--- src/rtl/fix_fifo_arb_pkg.sv ---
// Shared types and the round-robin pick helper for the FIX FIFO write arbiter
// and any other scheduler that needs rotate-priority selection.
package fix_fifo_arb_pkg;

    typedef enum logic {
        IDLE = 1'b0,
        XFER = 1'b1
    } state_t;

    localparam int MAX_REQ = 8;
    localparam int IDX_W   = $clog2(MAX_REQ);

    typedef struct packed {
        logic             found;
        logic [IDX_W-1:0] idx;
    } rr_pick_t;

    // Scan from last+1 upward with wrap over the first n lanes; nearest set bit wins.
    function automatic rr_pick_t rr_pick(input logic [MAX_REQ-1:0] req,
                                         input logic [IDX_W-1:0]   last,
                                         input int                 n);
        rr_pick_t r;
        int       p;
        r = '0;
        for (int k = MAX_REQ; k >= 1; k--) begin
            if (k <= n) begin
                p = (int'(last) + k) % n;
                if (req[p[IDX_W-1:0]]) begin
                    r.found = 1'b1;
                    r.idx   = p[IDX_W-1:0];
                end
            end
        end
        return r;
    endfunction

endpackage

--- src/rtl/fix_fifo_wr_arbiter_rr_picker.sv ---
// Combinational rotate-priority encoder: returns the first requesting lane after
// the previous winner, wrapping around.
module fix_fifo_wr_arbiter_rr_picker
    import fix_fifo_arb_pkg::*;
#(
    parameter int N = 4
) (
    input  logic [N-1:0]         req_i,
    input  logic [$clog2(N)-1:0] last_i,
    output logic [$clog2(N)-1:0] idx_o,
    output logic                 found_o
);

    localparam int LW = $clog2(N);

    logic [MAX_REQ-1:0] w_req;
    logic [IDX_W-1:0]   w_last;
    rr_pick_t           w_pick;

    assign w_req   = MAX_REQ'(req_i);
    assign w_last  = IDX_W'(last_i);
    assign w_pick  = rr_pick(w_req, w_last, N);
    assign idx_o   = LW'(w_pick.idx);
    assign found_o = w_pick.found;

endmodule

--- src/rtl/fix_fifo_wr_arbiter.sv ---
// Per-message round-robin arbiter sharing the message FIFO write port between
// FIX producer lanes, with FIFO backpressure and a dead-producer watchdog.
module fix_fifo_wr_arbiter
    import fix_fifo_arb_pkg::*;
#(
    parameter int NUM_REQ        = 4,
    parameter int DATA_WIDTH     = 32,
    parameter int TIMEOUT_CYCLES = 64
) (
    input  logic                          clk,
    input  logic                          rst,
    input  logic [NUM_REQ-1:0]            req_valid_i,
    input  logic [NUM_REQ*DATA_WIDTH-1:0] req_data_i,
    input  logic [NUM_REQ-1:0]            req_last_i,
    output logic [NUM_REQ-1:0]            req_ready_o,
    input  logic                          full_i,
    output logic                          wr_cs_o,
    output logic                          wr_en_o,
    output logic [DATA_WIDTH-1:0]         data_o,
    output logic [NUM_REQ-1:0]            grant_o,
    output logic                          busy_o,
    output logic                          timeout_o,
    output logic [$clog2(NUM_REQ)-1:0]    timeout_id_o
);

    localparam int LW = $clog2(NUM_REQ);
    localparam int CW = $clog2(TIMEOUT_CYCLES + 1);

    state_t          r_state;
    logic [LW-1:0]   r_owner;
    logic [LW-1:0]   r_rr_last;
    logic [LW-1:0]   r_timeout_id;
    logic [CW-1:0]   r_idle_cnt;
    logic            r_timeout;

    logic [LW-1:0]         w_pick_idx;
    logic                  w_pick_found;
    logic                  w_xfer;
    logic                  w_owner_valid;
    logic                  w_owner_last;
    logic                  w_accept;
    logic                  w_stall_tick;
    logic                  w_abort;
    logic [NUM_REQ-1:0]    w_onehot;
    logic [DATA_WIDTH-1:0] w_lane_data;

    fix_fifo_wr_arbiter_rr_picker #(
        .N (NUM_REQ)
    ) u_picker (
        .req_i   (req_valid_i),
        .last_i  (r_rr_last),
        .idx_o   (w_pick_idx),
        .found_o (w_pick_found)
    );

    assign w_xfer        = (r_state == XFER);
    assign w_owner_valid = req_valid_i[r_owner];
    assign w_owner_last  = req_last_i[r_owner];
    assign w_accept      = w_xfer & w_owner_valid & ~full_i;
    assign w_onehot      = NUM_REQ'(1) << r_owner;

    // FIFO-full cycles are not owner idleness, so they never feed the watchdog.
    assign w_stall_tick  = w_xfer & ~w_owner_valid & ~full_i;
    assign w_abort       = w_stall_tick & (r_idle_cnt >= CW'(TIMEOUT_CYCLES - 1));

    always_comb begin
        w_lane_data = '0;
        for (int i = 0; i < NUM_REQ; i++) begin
            if (r_owner == LW'(i)) begin
                w_lane_data = req_data_i[i*DATA_WIDTH +: DATA_WIDTH];
            end
        end
    end

    assign wr_en_o      = w_accept;
    assign wr_cs_o      = w_accept;
    assign data_o       = w_xfer ? w_lane_data : '0;
    assign grant_o      = w_xfer ? w_onehot : '0;
    assign req_ready_o  = (w_xfer & ~full_i) ? w_onehot : '0;
    assign busy_o       = w_xfer;
    assign timeout_o    = r_timeout;
    assign timeout_id_o = r_timeout_id;

    always_ff @(posedge clk or negedge rst) begin
        if (!rst) begin
            r_state      <= IDLE;
            r_owner      <= '0;
            r_rr_last    <= LW'(NUM_REQ - 1);
            r_idle_cnt   <= '0;
            r_timeout    <= 1'b0;
            r_timeout_id <= '0;
        end else begin
            r_timeout <= 1'b0;
            case (r_state)
                IDLE: begin
                    r_idle_cnt <= '0;
                    if (w_pick_found) begin
                        r_owner <= w_pick_idx;
                        r_state <= XFER;
                    end
                end
                XFER: begin
                    if (w_accept) begin
                        r_idle_cnt <= '0;
                        if (w_owner_last) begin
                            r_rr_last <= r_owner;
                            r_state   <= IDLE;
                        end
                    end else if (w_abort) begin
                        // Dead producer loses the port and its turn; any late tail is a new message.
                        r_timeout    <= 1'b1;
                        r_timeout_id <= r_owner;
                        r_rr_last    <= r_owner;
                        r_idle_cnt   <= '0;
                        r_state      <= IDLE;
                    end else if (w_stall_tick && (r_idle_cnt != '1)) begin
                        r_idle_cnt <= r_idle_cnt + 1'b1;
                    end
                end
                default: r_state <= IDLE;
            endcase
        end
    end

endmodule

--- config.mk ---
export PLATFORM = ihp-sg13g2
export DESIGN_NAME = fix_fifo_wr_arbiter
export DESIGN_NICKNAME = d
export VERILOG_FILES = /design/src/rtl/fix_fifo_arb_pkg.sv /design/src/rtl/fix_fifo_wr_arbiter_rr_picker.sv /design/src/rtl/fix_fifo_wr_arbiter.sv
export SDC_FILE = /design/constraint.sdc
export NUM_CORES = 1
export LEC_CHECK = 0
export BUFFER_PORTS_ARGS = -buffer_cell sg13g2_buf_2
export CORE_MARGIN = 22
export CORE_UTILIZATION = 45
export DETAILED_ROUTE_END_ITERATION = 10
export PLACE_DENSITY = 0.89
export SYNTH_ARGS = -nofsm -noshare
export SYNTH_HDL_FRONTEND = slang
export SYNTH_SLANG_ARGS = --single-unit
--- constraint.sdc ---
create_clock -name clk -period 3.05 [get_ports clk]
set_input_delay 0.61 -clock clk [delete_from_list [all_inputs] [get_ports clk]]
set_output_delay 0.61 -clock clk [all_outputs]
set_load 0.01 [all_outputs]
==> flow_metrics.env, run 1 <==
export IMPL_fin_nets=524
export IMPL_cp_required_ns=2.44
export IMPL_endpoint="data_o[6]"
export IMPL_start_util_pct=47.2
export IMPL_ys_ff_latch=15
export IMPL_p_per_area_mw_per_mm2=352
export IMPL_rows=22
export IMPL_die_w_um=131
export IMPL_cts_hold_buffers=0
export IMPL_cts_tree="built"
export IMPL_holdWs_ns=0.318
export IMPL_drt_iter0_drc=219
export IMPL_cts_setup_buffers=0
export IMPL_synth_cell_area_mm2=0.00339
export IMPL_drive_gt1_share_pct=51.0
export IMPL_syn_inst=189
export IMPL_area_growth_pct=50.7
export IMPL_overflow=0
export IMPL_synth_avg_cell_area_um2=17.9
export IMPL_ios=185
export IMPL_drt_wl_total_um=13400
export IMPL_tns_ns=0
export IMPL_r2r_start="r_owner[0]"
export IMPL_design_core_area_mm2=0.00719
export IMPL_viasPerCell=6.01
export IMPL_cp_max_fo=7
export IMPL_top_usage_layer="Metal2"
export IMPL_ys_seq_area_share_pct=21.7
export IMPL_cts_resized_gates=0
export IMPL_syn_num_nets=328
export IMPL_final_area_mm2=0.00511
export IMPL_place_gp_congestion=0.654
export IMPL_gr_usage_metal4_pct=0.189
export IMPL_clk_pin_slew_worst_paths_ns=0.04
export IMPL_grt_metal2_usage_pct=28.3
export IMPL_grt_usage_pct=10.2
export IMPL_grt_pass1_wl_um=18700
export IMPL_drv_fanout=0
export IMPL_period_share_pct=71.2
export IMPL_drc=0
export IMPL_status="complete, no violations"
export IMPL_regToRegEndpoint="r_idle_cnt[5]"
export IMPL_wl_per_cell_um=34.9
export IMPL_layout_common_cells="184 x buf_2, 34 x and2_1, 34 x mux4_1, 23 x buf_1, 15 x dfrbpq_1"
export IMPL_drt_first_pass_iters=4
export IMPL_worstSetupPathType="register to primary output"
export IMPL_tritoncts_num_buffers=5
export IMPL_preCtsSetupSlack_ns=1.08
export IMPL_clock_skew_ns=0.00615
export IMPL_grt_max_degree=9
export IMPL_ys_warn_count=1
export IMPL_ir_drop_v=0.00268
export IMPL_clkLatencyLatePin_ns=0.18
export IMPL_place_area_mm2=0.00503
export IMPL_cts_max_level=2
export IMPL_fmaxAchievable_mhz=461
export IMPL_finalWorstSetupSlack_ns=0.880
export IMPL_hpwlAfterDp_um=12000
export IMPL_r2r_setup_slack_ns=1.77
export IMPL_setup_worst_path_start="r_owner[1]"
export IMPL_synthFlopType="dfrbpq_1"
export IMPL_tap_cells=0
export IMPL_cts_sinks=15
export IMPL_antenna_found_initial=0
export IMPL_ctsLongestPathBuffers=2
export IMPL_gr_usage_metal3_pct=14.2
export IMPL_synthDistinctLibCells=28
export IMPL_drv_cap=0
export IMPL_endpoint_kind="primary output"
export IMPL_grt_pass1_vias=2257
export IMPL_antenna_cells=0
export IMPL_leakage_nw=168
export IMPL_slew_viol_final=0
export IMPL_die_area_mm2=0.0171
export IMPL_setup_viol=0
export IMPL_slew_headroom_pct=85.1
export IMPL_rsz0062_at_grt="false"
export IMPL_fin_crit_ns=2.17
export IMPL_root_buffer="buf_4"
export IMPL_ant_nets=0
export IMPL_worst_slew_pin_slew_ns=0.375
export IMPL_port_buffer_count=184
export IMPL_die_h_um=131
export IMPL_final_common_cell="buf_2"
export IMPL_start_kind="register"
export IMPL_crit_arrival_ns=1.56
export IMPL_r2r_cells=5
export IMPL_via_count=2307
export IMPL_hold_class="register to register"
export IMPL_hold_viol=0
[power breakdown]
part / total, mW / internal (mW) / switching, mW
Sequential: 0.372 / 0.326 / 0.0466
Combinational: 1.32 / 0.768 / 0.548
Clock: 0.110 / 0.0610 / 0.0486
Total: 1.80 / 1.15 / 0.643
[area by class of cell]
class / count / area, um2
Clock buffer: 5 / 72.6
Clock inverter: 1 / 5.44
Fill cell: 346 / 2080
Inverter: 9 / 50.8
Multi-Input combinational cell: 147 / 2410
Sequential cell: 15 / 735
Timing Repair Buffer: 207 / 1840
[worst max-delay path, cell delays in order (launching register included)]
cell,delay [ns]
dfrbpq_1,0.28
buf_1,0.26
buf_1,0.34
mux4_1,0.32
and2_1,0.10
buf_2,0.09
[worst min-delay path by stage]
stage                          from  cells past startpoint              end  slack [ns]
detailed placement    r_idle_cnt[5]                      2    r_idle_cnt[5]        0.31
global placement      r_idle_cnt[5]                      2    r_idle_cnt[5]        0.30
floorplan             r_idle_cnt[5]                      2    r_idle_cnt[5]        0.27
CTS                 timeout_id_o[0]                      1  timeout_id_o[0]        0.32
finish              timeout_id_o[0]                      1  timeout_id_o[0]        0.32
global route        timeout_id_o[0]                      1  timeout_id_o[0]        0.34
[metal layers]
layer,wire length [um],vias up
Metal1,-,1149
Metal2,7540,1066
Metal3,5360,92
Metal4,512,0
Metal5,0,-
[cell families after synthesis]
| family | Yosys count | share of synthesized area, % |
|---|---|---|
| multiplexers | 41 | 42.0 |
| flip-flops | 15 | 21.7 |
| buffers and inverters | 27 | 7.28 |
| AO/OA/AOI/OAI | 25 | 7.65 |
| AND/OR/NAND/NOR | 81 | 21.4 |
[cells in the mapped netlist, types with 2 or more instances]
library cell	instances	share of area, %
buf_8	3	2.1
a21oi_1	10	2.7
and2_1	34	9.1
a21oi_2	2	0.86
inv_1	8	1.3
nand3_1	6	1.6
buf_1	9	1.9
dfrbpq_1	15	22
mux2_1	6	3.2
nor2_1	10	2.1
nor3_1	12	3.2
nor2b_1	4	1.1
nand2_1	8	1.7
o21ai_1	7	1.9
mux4_1	34	38
a22oi_1	3	0.96
a221oi_1	3	1.3
buf_2	5	1.3
[sequential cells by signal, indices dropped and copies added, names as in the netlist]
register / cells
timeout_id_o: 2
r_idle_cnt: 7
r_rr_last: 2
timeout_o: 1
r_owner: 2
busy_o: 1
[metrics by stage]
step / instances / util, % / total power [mW]
after floorplan: 189 / - / 1.30
after global placement: 378 / 70.0 / 1.65
after detailed placement: 378 / 70.0 / 1.69
after CTS: 384 / 71.1 / 1.80
after global routing: 384 / 71.1 / 1.89
final: 384 / 71.1 / 1.80
No activity file was read; power rests on OpenSTA's default activity.
==> inputs of run 2 (changes only) <==
ABC_AREA = 1   (was default)
CORE_UTILIZATION = 39   (was 45)
PLACE_DENSITY = 0.83   (was 0.89)
clock period = 2.2 ns   (was 3.05 ns; I/O delays follow)
==> run 2 against run 1 <==
  * Design area fell by 8.5%
  * Register-to-register slack got worse by 0.90 ns
  * Wire length rose by 1.4%
  * Synthesized area fell by 15%
  * Clock skew fell by 0.0032 ns
  * Clock-buffer cell count did not move
  * Die area fell by 1.3%
  * Flip-flop and latch count did not move
  * Power rose by 21%
  * Synthesized cell count rose by 35%
  * Combinational power rose by 15%
  * Largest power group unchanged
==> flow_metrics.env, run 2 <==
export IMPL_status="complete, no violations"
export IMPL_synth_top_cell_by_area="dfrbpq_1"
export IMPL_setup_viol=0
export IMPL_tns_ns=0
export IMPL_start_util_pct=40.5
export IMPL_fmaxAchievable_mhz=540
export IMPL_viasPerCell=5.82
export IMPL_overflow=0
export IMPL_slew_headroom_pct=90.5
export IMPL_port_buffer_count=184
export IMPL_ctsLongestPathBuffers=2
export IMPL_largest_reg_flops=7
export IMPL_ys_warn_count=1
export IMPL_place_area_mm2=0.00460
export IMPL_die_area_mm2=0.0169
export IMPL_ios=185
export IMPL_clk_pin_slew_worst_paths_ns=0.03
export IMPL_cts_sinks=15
export IMPL_via_count=2649
export IMPL_top_register="r_idle_cnt"
export IMPL_cts_max_level=2
export IMPL_worstSetupPathType="register to primary output"
export IMPL_design_core_area_mm2=0.00711
export IMPL_synth_cell_area_mm2=0.00288
export IMPL_drive_gt1_share_pct=43.3
export IMPL_total_power_mw=2.17
export IMPL_hold_class="register to register"
export IMPL_synthDistinctLibCells=22
export IMPL_hold_viol=0
export IMPL_ant_nets=0
export IMPL_cts_hold_buffers=0
export IMPL_final_common_cell="buf_2"
export IMPL_area_growth_pct=62.5
export IMPL_rows=22
export IMPL_cp_required_ns=1.76
export IMPL_drt_first_pass_iters=4
export IMPL_clkLatencyLatePin_ns=0.18
export IMPL_fin_nets=595
export IMPL_grt_usage_pct=10.6
export IMPL_dp_cells=449
export IMPL_seq_area_um2=735
export IMPL_slew_viol_final=0
export IMPL_wl_per_cell_um=29.9
export IMPL_fin_crit_ns=1.85
export IMPL_ir_drop_v=0.00707
export IMPL_synth_common_cells="67 x a22oi_1, 45 x nand2_1, 37 x a21oi_1"
export IMPL_tap_cells=0
export IMPL_antenna_found_initial=0
export IMPL_die_w_um=130
export IMPL_rsz0062_at_grt="false"
export IMPL_final_area_mm2=0.00468
export IMPL_synth_area_top_cells="dfrbpq_1 26%, a22oi_1 25%, a21oi_1 12%, nand2_1 11%, nor2_1 4.8%"
export IMPL_grt_max_degree=9
export IMPL_drt_iter0_drc=118
export IMPL_p_per_area_mw_per_mm2=464
export IMPL_holdWs_ns=0.275
export IMPL_cts_setup_buffers=0
export IMPL_synthFlopType="dfrbpq_1"
export IMPL_die_h_um=130
export IMPL_root_buffer="buf_4"
export IMPL_ys_ff_latch=15
export IMPL_syn_num_nets=395
export IMPL_stdcell_count=455
export IMPL_start_kind="register"
export IMPL_syn_inst=256
export IMPL_endpoint_kind="primary output"
export IMPL_synth_avg_cell_area_um2=11.2
export IMPL_cts_resized_gates=0
export IMPL_nFillCells=425
export IMPL_antenna_cells=0
export IMPL_layout_common_cells="185 x buf_2, 67 x a22oi_1, 45 x nand2_1, 37 x a21oi_1, 26 x buf_1"
export IMPL_clock_skew_ns=0.00292
export IMPL_ys_seq_area_share_pct=25.6
export IMPL_hpwlAfterDp_um=12100
export IMPL_period_share_pct=84.1
export IMPL_yosysMostFrequentCell="a22oi_1"
export IMPL_drv_cap=0
export IMPL_drv_fanout=0
export IMPL_worst_slew_pin_slew_ns=0.238
export IMPL_grt_pass1_wl_um=19700
export IMPL_leakage_nw=177
export IMPL_netlist_area_leader_share_pct=25.6
export IMPL_multiInputGateArea_mm2=0.00185
export IMPL_place_gp_congestion=0.651
export IMPL_tritoncts_num_buffers=5
export IMPL_cts_tree="built"
export IMPL_cp_max_fo=8
export IMPL_crit_arrival_ns=1.41
export IMPL_drc=0
export IMPL_drt_wl_total_um=13600
export IMPL_grt_pass1_vias=2597
-- run 2: routing by layer --
layer   track usage (%)  wire length (um)  share of wire, %
Metal2             27.6              7350                54
Metal3             15.3              5420                40
Metal4             1.17               825               6.1
Metal5                0                 0                 0
-- run 2: cell families after synthesis --
| family | after synthesis | share of synthesized area [%] |
|---|---|---|
| AO/OA/AOI/OAI | 108 | 38.2 |
| XOR/XNOR | 5 | 2.52 |
| buffers and inverters | 43 | 10.3 |
| flip-flops | 15 | 25.6 |
| AND/OR/NAND/NOR | 85 | 23.4 |
-- run 2: final cells by class --
type,instances,share of cell area (%)
timing repair buffer,211,39.9
inverter,25,3.18
sequential,15,15.7
clock buffer,5,1.55
clock inverter,1,0.116
multi-input combinational,198,39.5
-- run 2: where the power goes --
part | switching (mW) | internal (mW)
clock | 0.0631 | 0.0844
combinational | 0.894 | 0.622
sequential | 0.0462 | 0.461
-- run 2: path summary, 6_finish.rpt --
| path | startpoint | cells past startpoint | slack (ns) | endpoint |
|---|---|---|---|---|
| worst max-delay path | r_owner[0] | 7 | 0.35 | data_o[6] |
| max in group asynchronous | rst | 2 | 1.38 | timeout_o |
| worst min-delay path | r_idle_cnt[6] | 2 | 0.27 | r_idle_cnt[6] |
| worst min register to register | r_idle_cnt[6] | 2 | 0.27 | r_idle_cnt[6] |
| min in group asynchronous | rst | 1 | 0.51 | r_idle_cnt[5] |
| worst max register to register | r_owner[0] | 10 | 0.87 | r_rr_last[1] |
-- run 2: critical path, stage by stage (launching register included) --
cell	delay [ns]
dfrbpq_1	0.25
nand2_1	0.14
inv_1	0.15
buf_1	0.19
buf_1	0.20
a22oi_1	0.09
a21oi_1	0.10
buf_2	0.11
-- run 2: through the flow --
stage / setup slack (ns) / utilization, %
2_1_floorplan: 0.923 / -
5_1_grt: 0.240 / 65.8
6_report: 0.349 / 65.8
4_1_cts: 0.350 / 65.8
3_3_place_gp: 0.628 / 64.7
3_5_place_dp: 0.557 / 64.7
==> inputs of run 3 (changes only) <==
ABC_AREA = 0   (was 1)
CORE_UTILIZATION = 42   (was 39)
clock period = 1.9 ns   (was 2.2 ns; I/O delays follow)
==> run 3 against run 2 <==
  * Sequential power grew 18%
  * Sequential share of layout area shrank 1.4 points
  * Critical path depth shrank 2
  * Design area grew 9.4%
  * Non-clock buffer count shrank 5
  * Die area grew 6.1%
  * Global-route usage shrank 1.2 points
  * Critical endpoint is now data_o[21]
==> flow_metrics.env, run 3 (synthesis gave the netlist of run 1 again) <==
export IMPL_cts_tree="built"
export IMPL_clock_skew_ns=0.00253
export IMPL_layout_common_cells="185 x buf_2, 34 x and2_1, 34 x mux4_1, 19 x buf_1, 15 x dfrbpq_1"
export IMPL_tap_cells=0
export IMPL_start_kind="register"
export IMPL_worstSetupPathType="register to primary output"
export IMPL_ant_nets=0
export IMPL_status="complete, no violations"
export IMPL_path_common_cell="buf_4"
export IMPL_multiInputGateArea_mm2=0.00241
export IMPL_root_buffer="buf_4"
export IMPL_p_seq_share_pct=20.9
export IMPL_tritoncts_num_buffers=5
export IMPL_die_h_um=134
export IMPL_cts_max_level=2
export IMPL_start_util_pct=43.7
export IMPL_worst_slew_pin_slew_ns=0.249
export IMPL_rsz0062_at_grt="false"
export IMPL_cts_hold_buffers=0
export IMPL_via_count=2249
export IMPL_grt_max_degree=9
export IMPL_wl_per_cell_um=34.1
export IMPL_fmaxAchievable_mhz=608
export IMPL_metal2_length_um=7470
export IMPL_die_area_mm2=0.0179
export IMPL_dp_cells=377
export IMPL_internal_power_mw=1.86
export IMPL_ios=185
export IMPL_cts_setup_buffers=0
export IMPL_power_frac_comb_pct=73.1
export IMPL_die_w_um=134
export IMPL_overflow=0
export IMPL_grt_pass1_vias=2290
export IMPL_cp_max_fo=8
export IMPL_stdcell_count=383
export IMPL_dr_wl_metal4_um=326
export IMPL_final_common_cell="buf_2"
export IMPL_route_metal3_wl_um=5280
export IMPL_postLayoutCoreUtil_pct=65.9
export IMPL_endpoint_kind="primary output"
export IMPL_drv_cap=0
export IMPL_p_per_area_mw_per_mm2=559
export IMPL_drt_wl_total_um=13100
export IMPL_clk_pin_slew_worst_paths_ns=0.04
export IMPL_drt_first_pass_iters=5
export IMPL_drc=0
export IMPL_hpwlAfterDp_um=11800
export IMPL_slew_viol_final=0
export IMPL_grt_pass1_wl_um=17800
export IMPL_slowest_stage="dfrbpq_1"
export IMPL_antenna_found_initial=0
export IMPL_cp_required_ns=1.52
export IMPL_hold_class="register to register"
export IMPL_largest_reg_flops=7
export IMPL_cp_cell_sequence="buf_4, buf_4, mux4_1, and2_1, buf_2"
export IMPL_antenna_cells=0
export IMPL_viasPerCell=5.87
export IMPL_cts_sinks=15
export IMPL_ir_drop_v=0.00635
export IMPL_drt_iter0_drc=177
export IMPL_rows=23
export IMPL_tns_ns=0
export IMPL_period_share_pct=86.6
export IMPL_fin_crit_ns=1.65
export IMPL_holdWs_ns=0.311
export IMPL_cpPeakStageDelay_ns=0.28
export IMPL_clkPwrFrac_pct=6.0
export IMPL_area_growth_pct=51.0
export IMPL_drive_gt1_share_pct=52.0
export IMPL_grt_usage_pct=9.34
export IMPL_setup_viol=0
export IMPL_slew_headroom_pct=90.1
export IMPL_crit_arrival_ns=1.27
export IMPL_seq_area_um2=735
export IMPL_leakage_nw=205
export IMPL_port_buffer_count=184
export IMPL_nFillCells=390
export IMPL_p_sw_mw=0.996
export IMPL_fin_nets=523
export IMPL_p_sw_share_pct=34.9
export IMPL_clkLatencyLatePin_ns=0.18
export IMPL_total_power_mw=2.86
export IMPL_top_register="r_idle_cnt"
export IMPL_design_core_area_mm2=0.00776
export IMPL_cts_resized_gates=0
export IMPL_place_gp_congestion=0.647
export IMPL_drv_fanout=0
export IMPL_ctsLongestPathBuffers=2
export IMPL_hold_viol=0
[run 3: cell count changes in the layout (fill, tap and decap cells not counted), moves of 4 or more]
cell,change
a21oi_1,-27
a22oi_1,-64
and2_1,+34
buf_1,-7
inv_1,-14
mux2_1,+6
mux4_1,+34
nand2_1,-37
nor2_1,-9
nor3_1,+8
xnor2_1,-4
[run 3: metal layers]
metal / track usage (%) / share of wire (%) / vias to the layer above
Metal1: - / - / 1151
Metal2: 25.1 / 57 / 1033
Metal3: 13.6 / 40 / 63
Metal4: 0.133 / 2.5 / 2
Metal5: 0 / 0.046 / -
[run 3: worst max-delay path, delay by kind of cell (launching register included)]
kind                   cells  cell delay, ns
multiplexers               1            0.25
flip-flops                 1            0.28
buffers and inverters      3            0.48
AND/OR/NAND/NOR            1            0.08
[run 3: path summary, 6_finish.rpt]
kind / startpoint / endpoint / slack (ns) / depth (start not counted)
max reg2reg: r_owner[1] / busy_o / 0.56 / 6
max: r_owner[1] / data_o[21] / 0.25 / 5
max in group asynchronous: rst / timeout_o / 1.16 / 2
min reg2reg: r_idle_cnt[5] / r_idle_cnt[5] / 0.31 / 2
min: r_idle_cnt[5] / r_idle_cnt[5] / 0.31 / 2
min in group asynchronous: rst / r_idle_cnt[0] / 0.45 / 1
[run 3: power by group through the flow]
stage	registers [mW]	clock network, mW	logic [mW]
finish	0.599	0.171	2.09
global placement	0.601	0	2.06
global route	0.613	0.190	2.21
CTS	0.600	0.175	2.10
detailed placement	0.605	0	2.09
floorplan	0.562	0	1.52
[run 3: cell type report]
| cell class | instances | share of cell area [%] |
|---|---|---|
| multi-input cells | 147 | 47.1 |
| inverters | 9 | 0.993 |
| clock inverters | 1 | 0.106 |
| repair buffers | 206 | 36.1 |
| flip-flops and latches | 15 | 14.4 |
| clock buffers | 5 | 1.42 |
[run 3: metrics by stage]
stage	instance area [um2]	worst slack, ns
detailed placement	5040	0.456
global placement	5040	0.480
CTS	5120	0.253
finish	5120	0.254
floorplan	3390	0.610
global route	5120	0.187
